--- config.mk ---
export PLATFORM = ihp-sg13g2
export DESIGN_NAME = temp_bcd_converter_flat
export DESIGN_NICKNAME = d
export VERILOG_FILES = /design/src/rtl/temp_bcd_converter_if.sv /design/src/rtl/temp_bcd_converter.sv /design/src/flat_wrapper.sv
export SDC_FILE = /design/constraint.sdc
export NUM_CORES = 1
export LEC_CHECK = 0
export BUFFER_PORTS_ARGS = -buffer_cell sg13g2_buf_2
export CAP_MARGIN = 25
export CORE_UTILIZATION = 30
export CTS_CLUSTER_DIAMETER = 80
export DETAILED_ROUTE_END_ITERATION = 10
export PLACE_DENSITY = 0.48
export SLEW_MARGIN = 10
export SYNTH_ARGS = -nofsm -noshare
export SYNTH_HDL_FRONTEND = slang
export SYNTH_SLANG_ARGS = --single-unit
--- constraint.sdc ---
create_clock -name CLK -period 1.4 [get_ports CLK]
set_clock_uncertainty 0.2 [all_clocks]
set_input_delay 0 -clock CLK [delete_from_list [all_inputs] [get_ports CLK]]
set_output_delay 0 -clock CLK [all_outputs]
set_load 0.03 [all_outputs]
--- src/rtl/temp_bcd_converter_if.sv ---
// Sample-in / BCD-out bundle of the temperature converter.
// master drives the station/ADC side; slave is the converter.
interface temp_bcd_converter_if #(
  parameter int unsigned IN_W   = 12,
  parameter int unsigned DIGITS = 2
);
  logic                  enable;
  logic [IN_W-1:0]       sample;
  logic                  sample_valid;
  logic [4*DIGITS-1:0]   bcd;
  logic                  display;
  logic                  busy;
  logic                  done;
  logic                  overflow;

  modport master (
    output enable, sample, sample_valid,
    input  bcd, display, busy, done, overflow
  );

  modport slave (
    input  enable, sample, sample_valid,
    output bcd, display, busy, done, overflow
  );
endinterface

--- src/rtl/temp_bcd_converter.sv ---
// Captures an XADC sample, divides by DIVISOR via repeated subtraction and shows the
// saturated quotient as a DIGITS-wide BCD word, optionally re-sampling every REFRESH_CYCLES.
module temp_bcd_converter #(
  parameter int unsigned IN_W           = 12,
  parameter int unsigned DIGITS         = 2,
  parameter int unsigned DIVISOR        = 68,
  parameter logic [3:0]  BLANK          = 4'hF,
  parameter int unsigned REFRESH_CYCLES = 0
) (
  input  logic                 CLK,
  input  logic                 RSTn,
  temp_bcd_converter_if.slave  conv_io
);

  localparam int unsigned   BcdW      = 4 * DIGITS;
  localparam int unsigned   CntW      = (REFRESH_CYCLES > 0) ? $clog2(REFRESH_CYCLES + 1) : 1;
  localparam logic [63:0]   MaxDiv    = (64'd1 << IN_W) - 64'd1;
  localparam logic [IN_W-1:0] Div     = IN_W'(DIVISOR);
  localparam logic [BcdW-1:0] BlankWord = {DIGITS{BLANK}};
  localparam logic [CntW-1:0] RefreshCnt = CntW'(REFRESH_CYCLES);

  if (DIVISOR < 1 || 64'(DIVISOR) > MaxDiv) begin : g_bad_divisor
    $error("DIVISOR must lie in 1 .. 2**IN_W-1");
  end
  if (DIGITS < 1 || DIGITS > 4) begin : g_bad_digits
    $error("DIGITS must lie in 1 .. 4");
  end

  typedef enum logic [2:0] {StIdle, StWait, StDivide, StOutput, StHold} state_e;

  state_e          state_q, state_d;
  logic [IN_W-1:0] rem_q, rem_d;
  logic [BcdW-1:0] quot_q, quot_d;
  logic            sat_q, sat_d;
  logic [CntW-1:0] cnt_q, cnt_d;
  logic [BcdW-1:0] bcd_q, bcd_d;
  logic            done_q, done_d;
  logic            ovf_q, ovf_d;

  logic [BcdW-1:0] quot_inc;
  logic            all_nines;
  logic [IN_W-1:0] rem_sub;

  // Ripple BCD increment; all_nines doubles as the carry and ends high only for 99..9.
  always_comb begin
    quot_inc  = quot_q;
    all_nines = 1'b1;
    for (int unsigned i = 0; i < DIGITS; i++) begin
      if (all_nines) begin
        if (quot_q[4*i +: 4] == 4'd9) begin
          quot_inc[4*i +: 4] = 4'd0;
        end else begin
          quot_inc[4*i +: 4] = quot_q[4*i +: 4] + 4'd1;
          all_nines          = 1'b0;
        end
      end
    end
  end

  assign rem_sub = rem_q - Div;

  always_comb begin
    state_d = state_q;
    rem_d   = rem_q;
    quot_d  = quot_q;
    sat_d   = sat_q;
    cnt_d   = cnt_q;
    bcd_d   = bcd_q;
    done_d  = 1'b0;
    ovf_d   = ovf_q;

    case (state_q)
      StIdle: begin
        if (conv_io.enable) begin
          state_d = StWait;
          bcd_d   = BlankWord;
        end
      end
      StWait: begin
        if (!conv_io.enable) begin
          state_d = StIdle;
          bcd_d   = BlankWord;
          ovf_d   = 1'b0;
        end else if (conv_io.sample_valid) begin
          rem_d   = conv_io.sample;
          quot_d  = '0;
          sat_d   = 1'b0;
          state_d = (conv_io.sample >= Div) ? StDivide : StOutput;
        end
      end
      StDivide: begin
        if (!conv_io.enable) begin
          state_d = StIdle;
          bcd_d   = BlankWord;
          ovf_d   = 1'b0;
        end else if (rem_q < Div) begin
          state_d = StOutput;
        end else if (all_nines) begin
          // Quotient cannot grow any further: freeze it and flag saturation.
          sat_d   = 1'b1;
          state_d = StOutput;
        end else begin
          rem_d  = rem_sub;
          quot_d = quot_inc;
          if (rem_sub < Div) begin
            state_d = StOutput;
          end
        end
      end
      StOutput: begin
        bcd_d   = quot_q;
        ovf_d   = sat_q;
        done_d  = 1'b1;
        cnt_d   = '0;
        state_d = StHold;
      end
      StHold: begin
        if (!conv_io.enable) begin
          state_d = StIdle;
        end else if (REFRESH_CYCLES != 0) begin
          cnt_d = cnt_q + 1'b1;
          // Re-sample without blanking so the previous reading stays on display.
          if (cnt_d == RefreshCnt) begin
            state_d = StWait;
          end
        end
      end
      default: state_d = StIdle;
    endcase
  end

  always_ff @(posedge CLK or negedge RSTn) begin
    if (!RSTn) begin
      state_q <= StIdle;
      rem_q   <= '0;
      quot_q  <= '0;
      sat_q   <= 1'b0;
      cnt_q   <= '0;
      bcd_q   <= BlankWord;
      done_q  <= 1'b0;
      ovf_q   <= 1'b0;
    end else begin
      state_q <= state_d;
      rem_q   <= rem_d;
      quot_q  <= quot_d;
      sat_q   <= sat_d;
      cnt_q   <= cnt_d;
      bcd_q   <= bcd_d;
      done_q  <= done_d;
      ovf_q   <= ovf_d;
    end
  end

  assign conv_io.bcd      = bcd_q;
  assign conv_io.done     = done_q;
  assign conv_io.overflow = ovf_q;
  assign conv_io.display  = conv_io.enable;
  assign conv_io.busy     = (state_q == StWait) || (state_q == StDivide) ||
                            (state_q == StOutput);

endmodule
--- src/flat_wrapper.sv ---
// flat-port wrapper written by rule: the top's interface ports become plain ports
module temp_bcd_converter_flat 
#(
  parameter int unsigned IN_W           = 12,
  parameter int unsigned DIGITS         = 2,
  parameter int unsigned DIVISOR        = 68,
  parameter logic [3:0]  BLANK          = 4'hF,
  parameter int unsigned REFRESH_CYCLES = 0
)
  (CLK, RSTn, conv_io_enable, conv_io_sample, conv_io_sample_valid, conv_io_bcd, conv_io_display, conv_io_busy, conv_io_done, conv_io_overflow);
  temp_bcd_converter_if #(.IN_W(IN_W), .DIGITS(DIGITS)) conv_io_i ();
  input  logic CLK;
  input  logic RSTn;
  input wire logic [$bits(conv_io_i.enable)-1:0] conv_io_enable;
  input wire logic [$bits(conv_io_i.sample)-1:0] conv_io_sample;
  input wire logic [$bits(conv_io_i.sample_valid)-1:0] conv_io_sample_valid;
  output wire logic [$bits(conv_io_i.bcd)-1:0] conv_io_bcd;
  output wire logic [$bits(conv_io_i.display)-1:0] conv_io_display;
  output wire logic [$bits(conv_io_i.busy)-1:0] conv_io_busy;
  output wire logic [$bits(conv_io_i.done)-1:0] conv_io_done;
  output wire logic [$bits(conv_io_i.overflow)-1:0] conv_io_overflow;
  assign conv_io_i.enable = conv_io_enable;
  assign conv_io_i.sample = conv_io_sample;
  assign conv_io_i.sample_valid = conv_io_sample_valid;
  assign conv_io_bcd = conv_io_i.bcd;
  assign conv_io_display = conv_io_i.display;
  assign conv_io_busy = conv_io_i.busy;
  assign conv_io_done = conv_io_i.done;
  assign conv_io_overflow = conv_io_i.overflow;
  temp_bcd_converter #(.IN_W(IN_W), .DIGITS(DIGITS), .DIVISOR(DIVISOR), .BLANK(BLANK), .REFRESH_CYCLES(REFRESH_CYCLES)) u_core (.CLK(CLK), .RSTn(RSTn), .conv_io(conv_io_i));
endmodule
; ---- Yosys cells after proc, flatten, opt, wreduce, memory -nomap -nowiden
; Cells that the tools add are included.
[totals]
elab_cells = 85
in_bits = 16
register_bits = 34
output_inout_bits = 12
[op_classes]
order_cmp = 3
add_sub_neg = 3
eq_ne = 18
n_reduce_logical = 13
n_mux = 40
[ops]
columns = operator, count
row1 = 12-bit 2-to-1 mux, 5
row2 = 8-bit 2-to-1 mux, 7
row3 = "12-bit by 7-bit less-than comparator with 1-bit output, second input constant", 2
row4 = 3-bit 2-to-1 mux, 8
row5 = 12-bit case mux with 2 select lines, 1
row6 = 8-bit case mux with 3 select lines, 1
row7 = "2-bit != test, second input constant", 8
row8 = 8-bit case mux with 2 select lines, 1
row9 = 3-bit case mux with 5 select lines, 1
row10 = "12-bit by 7-bit >= comparator with 1-bit output, second input constant", 1
row11 = 4-bit 2-to-1 mux, 3
row12 = 6-bit AND reduction, 2
row13 = "12-bit by 7-bit subtractor with 12-bit output, second input constant", 1
row14 = 1-bit 2-to-1 mux, 11
row15 = "4-bit by 1-bit adder with 4-bit output, second input constant", 2
row16 = "4-bit equality test, second input constant", 2
row17 = 7-bit AND reduction, 1
row18 = "3-bit by 2-bit equality test with 1-bit output, second input constant", 2
row19 = "5-bit by 2-bit != test with 1-bit output, second input constant", 1
row20 = "2-bit by 1-bit != test with 1-bit output, second input constant", 2
row21 = 1-bit case mux with 2 select lines, 2
row22 = 4-bit AND reduction, 1
row23 = 2-bit nonzero test, 2
row24 = "3-bit by 1-bit equality test with 1-bit output, second input constant", 1
row25 = other kinds (8), 9

; ---- Depth between registers and ports, before layout
; Gate-level depths: netlist of run 1.
[depth]
word_depth = 7
ltp_mapped = 9
mapped_depth_nobuf = 6

; ---- Worst setup path after synthesis of run 1
; No wires, ideal clock.
[synth_path]
path_kind = register to register
from = register u_core.rem_q[3]
to = register u_core.quot_q[6]
required_time_ns = 1.077
arrival_ns = 1.124
path_buffers = 0
setup_time_ns = 0.123
path_slack_ns = -0.046
path_stages_with_launch = 7
synth_period_minus_slack_ns = 1.446
path_cell_list = dfrbpq_1 or4_2 a21oi_2 a221oi_1 o21ai_1 or4_1 o21ai_1
[synth_via]
elab_chain_cells = 3
[synth_rtl]
columns = element, line
row1 = start: declaration, temp_bcd_converter.sv:32  ; logic [IN_W-1:0] rem_q, rem_d;
row2 = start signal: assignment, temp_bcd_converter.sv:144  ; rem_q <= rem_d;
row3 = 12-bit by 7-bit less-than comparator with 1-bit output, temp_bcd_converter.sv:96  ; end else if (rem_q < Div) begin
row4 = 2-bit != test (no line), --
row5 = 7-bit AND reduction (no line), --
row6 = end signal: assignment, temp_bcd_converter.sv:145  ; quot_q <= quot_d;
row7 = end: declaration, temp_bcd_converter.sv:33  ; logic [BcdW-1:0] quot_q, quot_d;
; Every way passes these cells.
; A chain may end at the register's enable or synchronous reset.

; ---- Worst setup path in the final report of run 1
[layout_path]
from = register u_core.rem_q[5]
to = register u_core.quot_q[6]
; The elaborated chain is that of the path after synthesis.

==> metrics, run 1 <==
status=finished, violations left; violated checks=negative setup slack; nets@finish=about 360; input/output buffers=25; Post-DP HPWL=5570 um; Worst Setup End Kind=flip-flop; critical path data required time=about 1.3 ns; setup slack at placement=-0.0383 ns; 1st-pass router iterations=4; CTS tree=built; Core Region=10800 um2; most common cell after layout, fill and taps aside=buf_1; largest net degree at the start of global routing=9; DR WL/cell=~21 um; Metal3 wire length=~3300 um; P_leak=just over 400 nW; mapped cell area=between 3000 and 4000 um2; Clk Tree Root Cell=buf_4; Cells after Synth=231; share of cells above drive strength 1=about a fifth; vias in the first global route=1906; #FFs+latches synth=32; row count=27; Cell Count, Final, Fillers Out=345; Well Taps=0; Tcrit/Tclk final=101%; flop-to-flop setup slack=-0.008 ns; # IOs=28; worst setup margin=-0.00839 ns; clk buf depth=2; Syn Area/Cell=14.6 um2; DR vias/cell=approximately 5.4; leading cell types in the layout, fill and taps excluded=buf_1, buf_2, o21ai_1, inv_1, dfrbpq_1; Post-Route WL=between 7000 and 8000 um; Synth Warn #=1; Max transition margin=between 90% and 100%; clk slew on worst S/H paths=0.04 ns; Metal2 wire length=3680 um; final core utilization=roughly 43%; Worst Hold Depth=2; Min Clock Period, post-route=1.41 ns; setup tns final=-0.0181 ns; Via Count=between 1500 and 2000; CP Max Fanout=6; worst hold path type=reg -> reg; critical path type=reg -> reg; WHS=around 0.10 ns; CTS sink count=32; max-fanout violation count=0; Area Overhead vs Synth=35.9%; DIE HEIGHT=about 140 um; final hold violation count=0; Total GRT Usage=between 5 and 6%; first-pass GRT wire length=approximately 11000 um; initial antenna violation count=0; initial DRC count=~150; Die ar.=roughly 20000 um2; Remaining Overflow, GRT=0; dpl cell area=between 4000 and 5000 um2; Syn Nets=between 200 and 250; RSZ-0062 raised after global routing=true; Final Cell Area=4590 um2; CTS Buf Count=9; DIE WIDTH=approximately 140 um; Max Slew Vio Count=0; Power per Cell Area=792 nW/um2; register area share after synthesis=~46%; Reg2Reg Depth=7; GPL Wtd Cong=between 0.4 and 0.5; Critical Path Source Type=flip-flop; worst skew pair latency=approximately 0.23 ns; Peak Freq=around 0.71 GHz; number of antenna diodes=0; Metal4 WL=153 um; crit path DAT=1.31 ns; Setup violations, final=3; Yosys cell types=31; max_cap viols=0; Slew @ Worst Pin=0.250 ns; worst vdd ir=around 11 mV; Final ANT Viol Nets=0; Inst Count DP=between 300 and 400; initial core utilization=around a third; Power, Total=3.64 mW; Residual DRC=0; Clock H-tree levels=3
==> area by class of cell <==
type | instances | area (um2)
timing repair buffer | 109 | 1080
sequential | 32 | 1580
fill | 686 | 6190
clock buffer | 16 | 181
inverter | 29 | 158
multi-input combinational | 159 | 1590
==> power breakdown <==
group / total (mW) / internal (mW) / switching (mW)
sequential: 1.80 / 1.67 / 0.133
combinational: 1.31 / 0.586 / 0.729
clock: 0.520 / 0.291 / 0.229
total: 3.64 / 2.55 / 1.09
==> registers in the layout, summed over array words and instances, names as in the netlist <==
| register | cells |
|---|---|
| u_core.conv_io.bcd | 8 |
| u_core.conv_io.done | 1 |
| u_core.conv_io.overflow | 1 |
| u_core.quot_q | 8 |
| u_core.rem_q | 10 |
| u_core.sat_q | 1 |
| u_core.state_q | 3 |
==> metal layers <==
layer	vias to the layer above	share of wire, %	GRT usage, %
Metal1	1044	-	-
Metal2	802	52	12.5
Metal3	28	46	8.56
Metal4	2	2.2	0
Metal5	-	0.042	0
==> worst max-delay path, cell delays in order, from the launching register on <==
cell and delay, ns:
dfrbpq_2 0.18, or4_2 0.29, a21oi_2 0.10, a221oi_1 0.11, o21ai_1 0.15, buf_2 0.14, a21oi_1 0.04, o21ai_1 0.08
==> worst paths after layout <==
path	startpoint	to
setup reg to reg	u_core.rem_q[5]$_DFFE_PN0P_	u_core.quot_q[6]$_DFFE_PN0P_
max in group asynchronous	RSTn	u_core.rem_q[3]$_DFFE_PN0P_
hold reg to reg	u_core.sat_q$_DFFE_PN0P_	u_core.sat_q$_DFFE_PN0P_
setup / recovery	u_core.rem_q[5]$_DFFE_PN0P_	u_core.quot_q[6]$_DFFE_PN0P_
hold / removal	u_core.sat_q$_DFFE_PN0P_	u_core.sat_q$_DFFE_PN0P_
min in group asynchronous	RSTn	u_core.conv_io.overflow$_DFFE_PN0P_
==> synth_stat cells <==
cell / instances / area (um2)
buf_2: 4 / 36.3
or2_1: 2 / 18.1
o21ai_1: 32 / 290
or4_2: 1 / 16.3
nand2b_1: 12 / 109
nand3_1: 9 / 81.6
inv_1: 29 / 158
a21oi_2: 1 / 14.5
a221oi_1: 5 / 72.6
buf_4: 1 / 14.5
and4_1: 1 / 14.5
or4_1: 2 / 29.0
dfrbpq_1: 32 / 1570
a22oi_1: 14 / 152
nand3b_1: 3 / 38.1
nor2_2: 1 / 10.9
nor4_1: 4 / 43.5
mux2_1: 2 / 36.3
nor3_1: 5 / 45.4
and3_1: 1 / 12.7
a21oi_1: 8 / 72.6
buf_1: 6 / 43.5
xnor2_1: 4 / 58.1
nand2_1: 22 / 160
nand2_2: 1 / 10.9
and2_1: 3 / 27.2
a21o_1: 5 / 63.5
nor4_2: 1 / 21.8
nor2b_1: 6 / 54.4
nor2_1: 13 / 94.3
nand4_1: 1 / 10.9
==> kinds of logic after synthesis <==
| family | Yosys count | share of synthesized area, % |
|---|---|---|
| buffers and inverters | 40 | 7.47 |
| AND/OR/NAND/NOR | 88 | 23.6 |
| AO/OA/AOI/OAI | 65 | 19.7 |
| multiplexers | 2 | 1.07 |
| flip-flops | 32 | 46.4 |
| XOR/XNOR | 4 | 1.72 |
==> repair_timing <==
item,in CTS,in global routing
gates resized for setup,7,12
pin swaps,4,10
hold endpoints to repair,24,1
hold buffers,12,1
setup buffers,5,8
setup endpoints to repair,6,18
Power figures use the tool's default switching activity.
==> inputs of run 2 (changes only) <==
--- a/config.mk
+++ b/config.mk
@@ -10,7 +10,8 @@
 export CORE_UTILIZATION = 30
 export CTS_CLUSTER_DIAMETER = 80
 export DETAILED_ROUTE_END_ITERATION = 10
-export PLACE_DENSITY = 0.48
+export GPL_TIMING_DRIVEN = 0
+export PLACE_DENSITY = 0.46
 export SLEW_MARGIN = 10
 export SYNTH_ARGS = -nofsm -noshare
 export SYNTH_HDL_FRONTEND = slang
==> constraint.sdc (replaced) <==
create_clock -name CLK -period 1.8 [get_ports CLK]
set_clock_uncertainty 0.2 [all_clocks]
set_input_delay 0 -clock CLK [delete_from_list [all_inputs] [get_ports CLK]]
set_output_delay 0 -clock CLK [all_outputs]
set_load 0.03 [all_outputs]
==> run 2 against run 1 <==
Against the previous run:
- the run now ends clean
- cell count fell by 13%
- sequential power decreased by 21%
- flip-flop and latch count stayed put
- combinational power decreased by 36%
- global-route usage is essentially flat
- non-clock buffer count decreased by 39
- critical endpoint is now u_core.rem_q[10]$_DFFE_PN0P_
- highest routed layer is now Metal4
==> metrics, run 2 (synthesis results as in run 1) <==
status=complete, no violations; GPL Wtd Cong=0.482 (-0.29%); input/output buffers=25 (unchanged); DR WL/cell=23.8 um (+16%); Peak Freq=0.592 GHz (-17%); FILL cells=706 (+2.9%); setup slack at placement=-0.302 ns (-0.264 ns); RR Endpoint=u_core.rem_q[10]$_DFFE_PN0P_; Setup violations, final=0 (-3); initial core utilization=31.3% (unchanged); Worst Hold Depth=2 (unchanged); Reg with most FFs=u_core.rem_q; Cell Count, Final, Fillers Out=299 (-13%); Power per Cell Area=630 nW/um2 (-20%); CP Max Fanout=8 (+2); final hold violation count=0 (unchanged); worst vdd ir=4.02 mV (-62%); CTS tree=built; worst hold start=u_core.sat_q$_DFFE_PN0P_; Area Overhead vs Synth=22.6%; DIE WIDTH=141 um (unchanged); CTS Buf Count=9 (unchanged); clk buf depth=2 (unchanged); leading cell types in the layout, fill and taps excluded=o21ai_1, dfrbpq_1, buf_2, inv_1, buf_1; Residual DRC=0 (unchanged); Well Taps=0 (unchanged); Reg2Reg Depth=11 (+4); Metal4 WL=101 um (-34%); Total GRT Usage=5.20% (+0.036 points); vias in the first global route=1860 (-2.4%); number of antenna diodes=0 (unchanged); Inst Count DP=270 (-11%); P_leak=430 nW (+5.2%); # IOs=28 (unchanged); worst setup margin=0.110 ns (+0.118 ns); Clk Tree Root Cell=buf_4; max-fanout violation count=0 (unchanged); Max transition margin=85.0% (-5.0 points); DR vias/cell=6.10 (+12%); Metal3 wire length=3480 um (+6.5%); Clock H-tree levels=3 (unchanged); initial DRC count=75 (-51%); critical path data required time=1.69 ns (+0.39 ns); Tcrit/Tclk final=93.9% (-6.7 points); Min Clock Period, post-route=1.69 ns (+0.282 ns); row count=27 (unchanged); nets@finish=317 (-11%); max_cap viols=0 (unchanged); max reg flops=10 (unchanged); CTS sink count=32 (unchanged); Worst Setup End Kind=flip-flop; Final ANT Viol Nets=0 (unchanged); Remaining Overflow, GRT=0 (unchanged); DIE HEIGHT=141 um (unchanged); first-pass GRT wire length=11400 um (about the same); Via Count=1824 (-2.8%); Core Region=10800 um2 (unchanged); share of cells above drive strength 1=17.1% (-2.7 points); Die ar.=19900 um2 (unchanged); critical path type=reg -> reg; worst skew pair latency=0.22 ns (about the same); flop-to-flop setup slack=0.11 ns (+0.12 ns); Max Slew Vio Count=0 (unchanged); Metal2 wire length=3550 um (-3.6%); clk slew on worst S/H paths=0.04 ns (about the same); Critical Path Source Type=flip-flop; Hold Path Sink=u_core.sat_q$_DFFE_PN0P_; 1st-pass router iterations=4 (unchanged); top sig layer=Metal4; Post-Route WL=7130 um (+0.34%); Post-DP HPWL=5430 um (-2.5%); crit path DAT=1.58 ns (+0.27 ns); worst hold path type=reg -> reg; largest net degree at the start of global routing=9 (unchanged); RSZ-0062 raised after global routing=false; Slew @ Worst Pin=0.375 ns (+0.125 ns); initial antenna violation count=0 (unchanged); R2R Path Start=u_core.state_q[2]$_DFFE_PN0P_
run 2: layout make-up:
type / instances / area [um2] / share of cell area, %
multi-input cells: 159 / 1580 / 38.1
flip-flops and latches: 32 / 1570 / 37.8
repair buffers: 59 / 615 / 14.8
inverters: 29 / 158 / 3.81
clock buffers: 9 / 131 / 3.15
plain buffers: 11 / 94.3 / 2.28
run 2: timing repair:
item / 4_1_cts / 5_1_grt
hold endpoints to repair: 25 / 0
gates resized for setup: 6 / 3
pin swaps: 1 / 4
setup endpoints to repair: 10 / 8
hold buffers: 13 / 0
setup buffers: 1 / 6
run 2: how the worst max path moves through the flow:
stage | from | endpoint | slack, ns | cells past startpoint
floorplan | u_core.rem_q[3]$_DFFE_PN0P_ | u_core.quot_q[6]$_DFFE_PN0P_ | 0.35 | 6
finish | u_core.state_q[2]$_DFFE_PN0P_ | u_core.rem_q[10]$_DFFE_PN0P_ | 0.11 | 11
CTS | u_core.state_q[2]$_DFFE_PN0P_ | u_core.rem_q[10]$_DFFE_PN0P_ | 0.03 | 12
global route | u_core.quot_q[4]$_DFFE_PN0P_ | u_core.rem_q[10]$_DFFE_PN0P_ | 0.003 | 11
global placement | u_core.rem_q[3]$_DFFE_PN0P_ | u_core.quot_q[6]$_DFFE_PN0P_ | 0.09 | 6
detailed placement | u_core.quot_q[4]$_DFFE_PN0P_ | u_core.rem_q[10]$_DFFE_PN0P_ | -0.30 | 11
run 2: worst max-delay path, stage by stage, from the launching register on:
cell	delay [ns]
dfrbpq_1	0.17
buf_2	0.08
buf_4	0.09
nand2b_2	0.12
a21o_2	0.18
a221oi_1	0.11
buf_2	0.12
buf_4	0.11
buf_2	0.10
buf_4	0.12
o21ai_1	0.05
a22oi_1	0.11
run 2: stage by stage:
stage	cell area [um2]	utilization [%]	hold WS, ns	TNS (ns)	total power, mW
after floorplan	3380	-	-0.103	0	1.95
after global placement	3610	33.5	-0.00537	0	2.20
after detailed placement	3710	34.4	-0.0156	-1.93	2.22
after CTS	4080	37.9	0.103	0	2.61
after global routing	4140	38.4	0.116	0	2.77
final	4140	38.4	0.0965	0	2.61
run 2: metal layers:
layer   vias up  GRT usage [%]
Metal1      962              -
Metal2      831           12.2
Metal3       31           8.97
Metal4        0              0
Metal5        -              0
run 2: power breakdown:
group	internal, mW	total (mW)	switching, mW
clock	0.182	0.348	0.165
combinational	0.334	0.834	0.500
sequential	1.29	1.43	0.142
total	1.80	2.61	0.807
==> inputs of run 3 (changes only) <==
--- a/config.mk
+++ b/config.mk
@@ -5,13 +5,13 @@
 export SDC_FILE = /design/constraint.sdc
 export NUM_CORES = 1
 export LEC_CHECK = 0
-export BUFFER_PORTS_ARGS = -buffer_cell sg13g2_buf_2
 export CAP_MARGIN = 25
 export CORE_UTILIZATION = 30
 export CTS_CLUSTER_DIAMETER = 80
 export DETAILED_ROUTE_END_ITERATION = 10
+export DONT_BUFFER_PORTS = 1
 export GPL_TIMING_DRIVEN = 0
-export PLACE_DENSITY = 0.46
+export PLACE_DENSITY = 0.45
 export SLEW_MARGIN = 10
 export SYNTH_ARGS = -nofsm -noshare
 export SYNTH_HDL_FRONTEND = slang
==> run 3 against run 2 <==
Against the previous run:
- the run now ends with negative hold slack unresolved
- cell count is 8.0% lower
- register-to-register slack better by 0.02 ns
- routed wire length is 0.22% lower
- clock power is 2% higher
- global-route usage is 0.23 points lower
- hold slack worse by 0.10 ns
- clock-buffer cell count stayed put
- die area stayed put
- sequential power hardly changed
- total power is 2.7% lower
- highest routed layer unchanged
==> metrics, run 3 (synthesis results as in run 1) <==
Die ar.=19900 um2 (unchanged); Min Clock Period, post-route=1.67 ns (-0.0166 ns); area of the multi-input gates=1580 um2 (unchanged); number of antenna diodes=0 (unchanged); initial DRC count=90 (+20%); nets@finish=293 (-7.6%); worst hold path type=in -> reg; FILL cells=731 (+3.5%); Max transition margin=87.2% (+2.1 points); worst vdd ir=5.25 mV (+31%); Worst Setup End Kind=flip-flop; status=finished, violations left; max-fanout violation count=0 (unchanged); first-pass GRT wire length=10900 um (-4.8%); clk slew on worst S/H paths=0.04 ns (about the same); Remaining Overflow, GRT=0 (unchanged); Max Slew Vio Count=0 (unchanged); Residual DRC=0 (unchanged); Tcrit/Tclk final=93.0% (-0.92 points); Power, Total=2.54 mW (-2.7%); Clock H-tree levels=3 (unchanged); Post-DP HPWL=5090 um (-6.3%); DR vias/cell=6.24 (+2.3%); max reg flops=10 (unchanged); 1st-pass router iterations=4 (unchanged); row count=27 (unchanged); Via Count=1716 (-5.9%); Well Taps=0 (unchanged); CP Max Fanout=8 (unchanged); Reg with most FFs=u_core.rem_q; CP max stage delay=0.24 ns (+0.06 ns); area occupied by registers=1570 um2 (unchanged); Clk Tree Root Cell=buf_4; DIE HEIGHT=141 um (unchanged); initial antenna violation count=0 (unchanged); # IOs=28 (unchanged); max_cap viols=0 (unchanged); Setup violations, final=0 (unchanged); critical path type=reg -> reg; Slew @ Worst Pin=0.322 ns (-0.0535 ns); crit path DAT=1.56 ns (-0.02 ns); final hold violation count=1 (+1); leading cell types in the layout, fill and taps excluded=o21ai_1, dfrbpq_1, inv_1, buf_1, nand2_1; Power per Cell Area=647 nW/um2 (+2.7%); Metal4 WL=83 um (-18%); crit path cell chain=buf_2 -> buf_4 -> nand2b_1 -> a21o_2 -> buf_1 -> a221oi_1 -> nand2_1 -> nor2_1 -> a221oi_1; Peak Freq=0.597 GHz (+0.99%); DIE WIDTH=141 um (unchanged); clk buf depth=2 (unchanged); share of cells above drive strength 1=9.45% (-7.6 points); Critical Path Source Type=flip-flop; CTS tree=built; final core utilization=36.4% (-2.0 points); Post-Route WL=7110 um (-0.22%); DR WL/cell=25.9 um (+8.5%); worst skew pair latency=0.22 ns (about the same); critical path data required time=1.68 ns (about the same); Crit-path slowest cell=a221oi_1; most used cell, CP=a221oi_1; vias in the first global route=1744 (-6.2%); Core Region=10800 um2 (unchanged); Metal3 wire length=3440 um (-0.98%); Final ANT Viol Nets=0 (unchanged); Area Overhead vs Synth=16.1%; RSZ-0062 raised after global routing=false; CTS sink count=32 (unchanged); violated checks=negative hold slack; initial core utilization=31.3% (unchanged); CTS Buf Count=9 (unchanged); P_leak=439 nW (+1.9%); Metal2 wire length=3580 um (+1.0%); GPL Wtd Cong=0.493 (+2.3%); input/output buffers=0 (-100%); largest net degree at the start of global routing=33 (+24); WHS=-0.00584 ns (-0.102 ns); Total GRT Usage=4.97% (-0.23 points)
==> run 3: cell types whose count changed in the layout (fill, tap and decap cells not counted) <==
| cell | before | now |
|---|---|---|
| buf_1 | 23 | 24 |
| buf_2 | 30 | 5 |
==> run 3: area by class of cell <==
cell class / instances / area share [%]
inverter: 29 / 4.02
sequential: 32 / 40.0
timing repair buffer: 35 / 10.1
multi-input combinational: 159 / 40.2
clock buffer: 9 / 3.33
buffer: 11 / 2.41
==> run 3: what timing repair did <==
item / CTS / global route
setup buffers: 1 / 6
setup endpoints to repair: 8 / 10
endpoints found under the hold margin: 50 / 0
gates resized for setup: 4 / 5
pin swaps: 1 / 4
hold buffers: 13 / 0
==> run 3: worst paths after layout <==
| path | slack (ns) | cells after the start | endpoint | start |
|---|---|---|---|---|
| hold / removal | -0.006 | 5 | u_core.state_q[0]$_DFFE_PN0P_ | conv_io_sample[2] |
| max in group asynchronous | 0.71 | 4 | u_core.state_q[0]$_DFFE_PN0P_ | RSTn |
| min in group asynchronous | 0.17 | 2 | u_core.rem_q[8]$_DFFE_PN0P_ | RSTn |
| setup reg to reg | 0.13 | 9 | u_core.rem_q[5]$_DFFE_PN0P_ | u_core.state_q[2]$_DFFE_PN0P_ |
| setup / recovery | 0.13 | 9 | u_core.rem_q[5]$_DFFE_PN0P_ | u_core.state_q[2]$_DFFE_PN0P_ |
| hold reg to reg | 0.09 | 2 | u_core.sat_q$_DFFE_PN0P_ | u_core.sat_q$_DFFE_PN0P_ |
==> run 3: where the power goes <==
| group | switching (mW) | internal, mW |
|---|---|---|
| Combinational | 0.476 | 0.277 |
| Sequential | 0.145 | 1.29 |
| Clock | 0.171 | 0.183 |
| Total | 0.792 | 1.75 |
==> run 3: per-stage QoR <==
stage | hold slack [ns] | cell area [um2] | cells | setup WS (ns) | TNS (ns)
detailed placement | -0.0869 | 3440 | 240 | -0.242 | -1.41
finish | -0.00584 | 3920 | 275 | 0.126 | 0
global placement | -0.0872 | 3380 | 231 | 0.0688 | 0
global route | 0.0271 | 3920 | 275 | 0.00353 | 0
floorplan | -0.103 | 3380 | 231 | 0.354 | 0
CTS | 0.0111 | 3810 | 263 | 0.0110 | 0
==> run 3: metal layers <==
metal	vias up	global-route usage [%]	share of wire, %
Metal4	0	0	1.2
Metal2	792	11.5	50
Metal1	910	-	-
Metal3	14	8.68	48
Metal5	-	0	0
==> run 3: worst max-delay path, delay by kind of cell (launching register included) <==
kind	cells	cell delay [ns]
compound gates	3	0.50
simple gates	3	0.39
buf+inv	3	0.29
flops	1	0.17
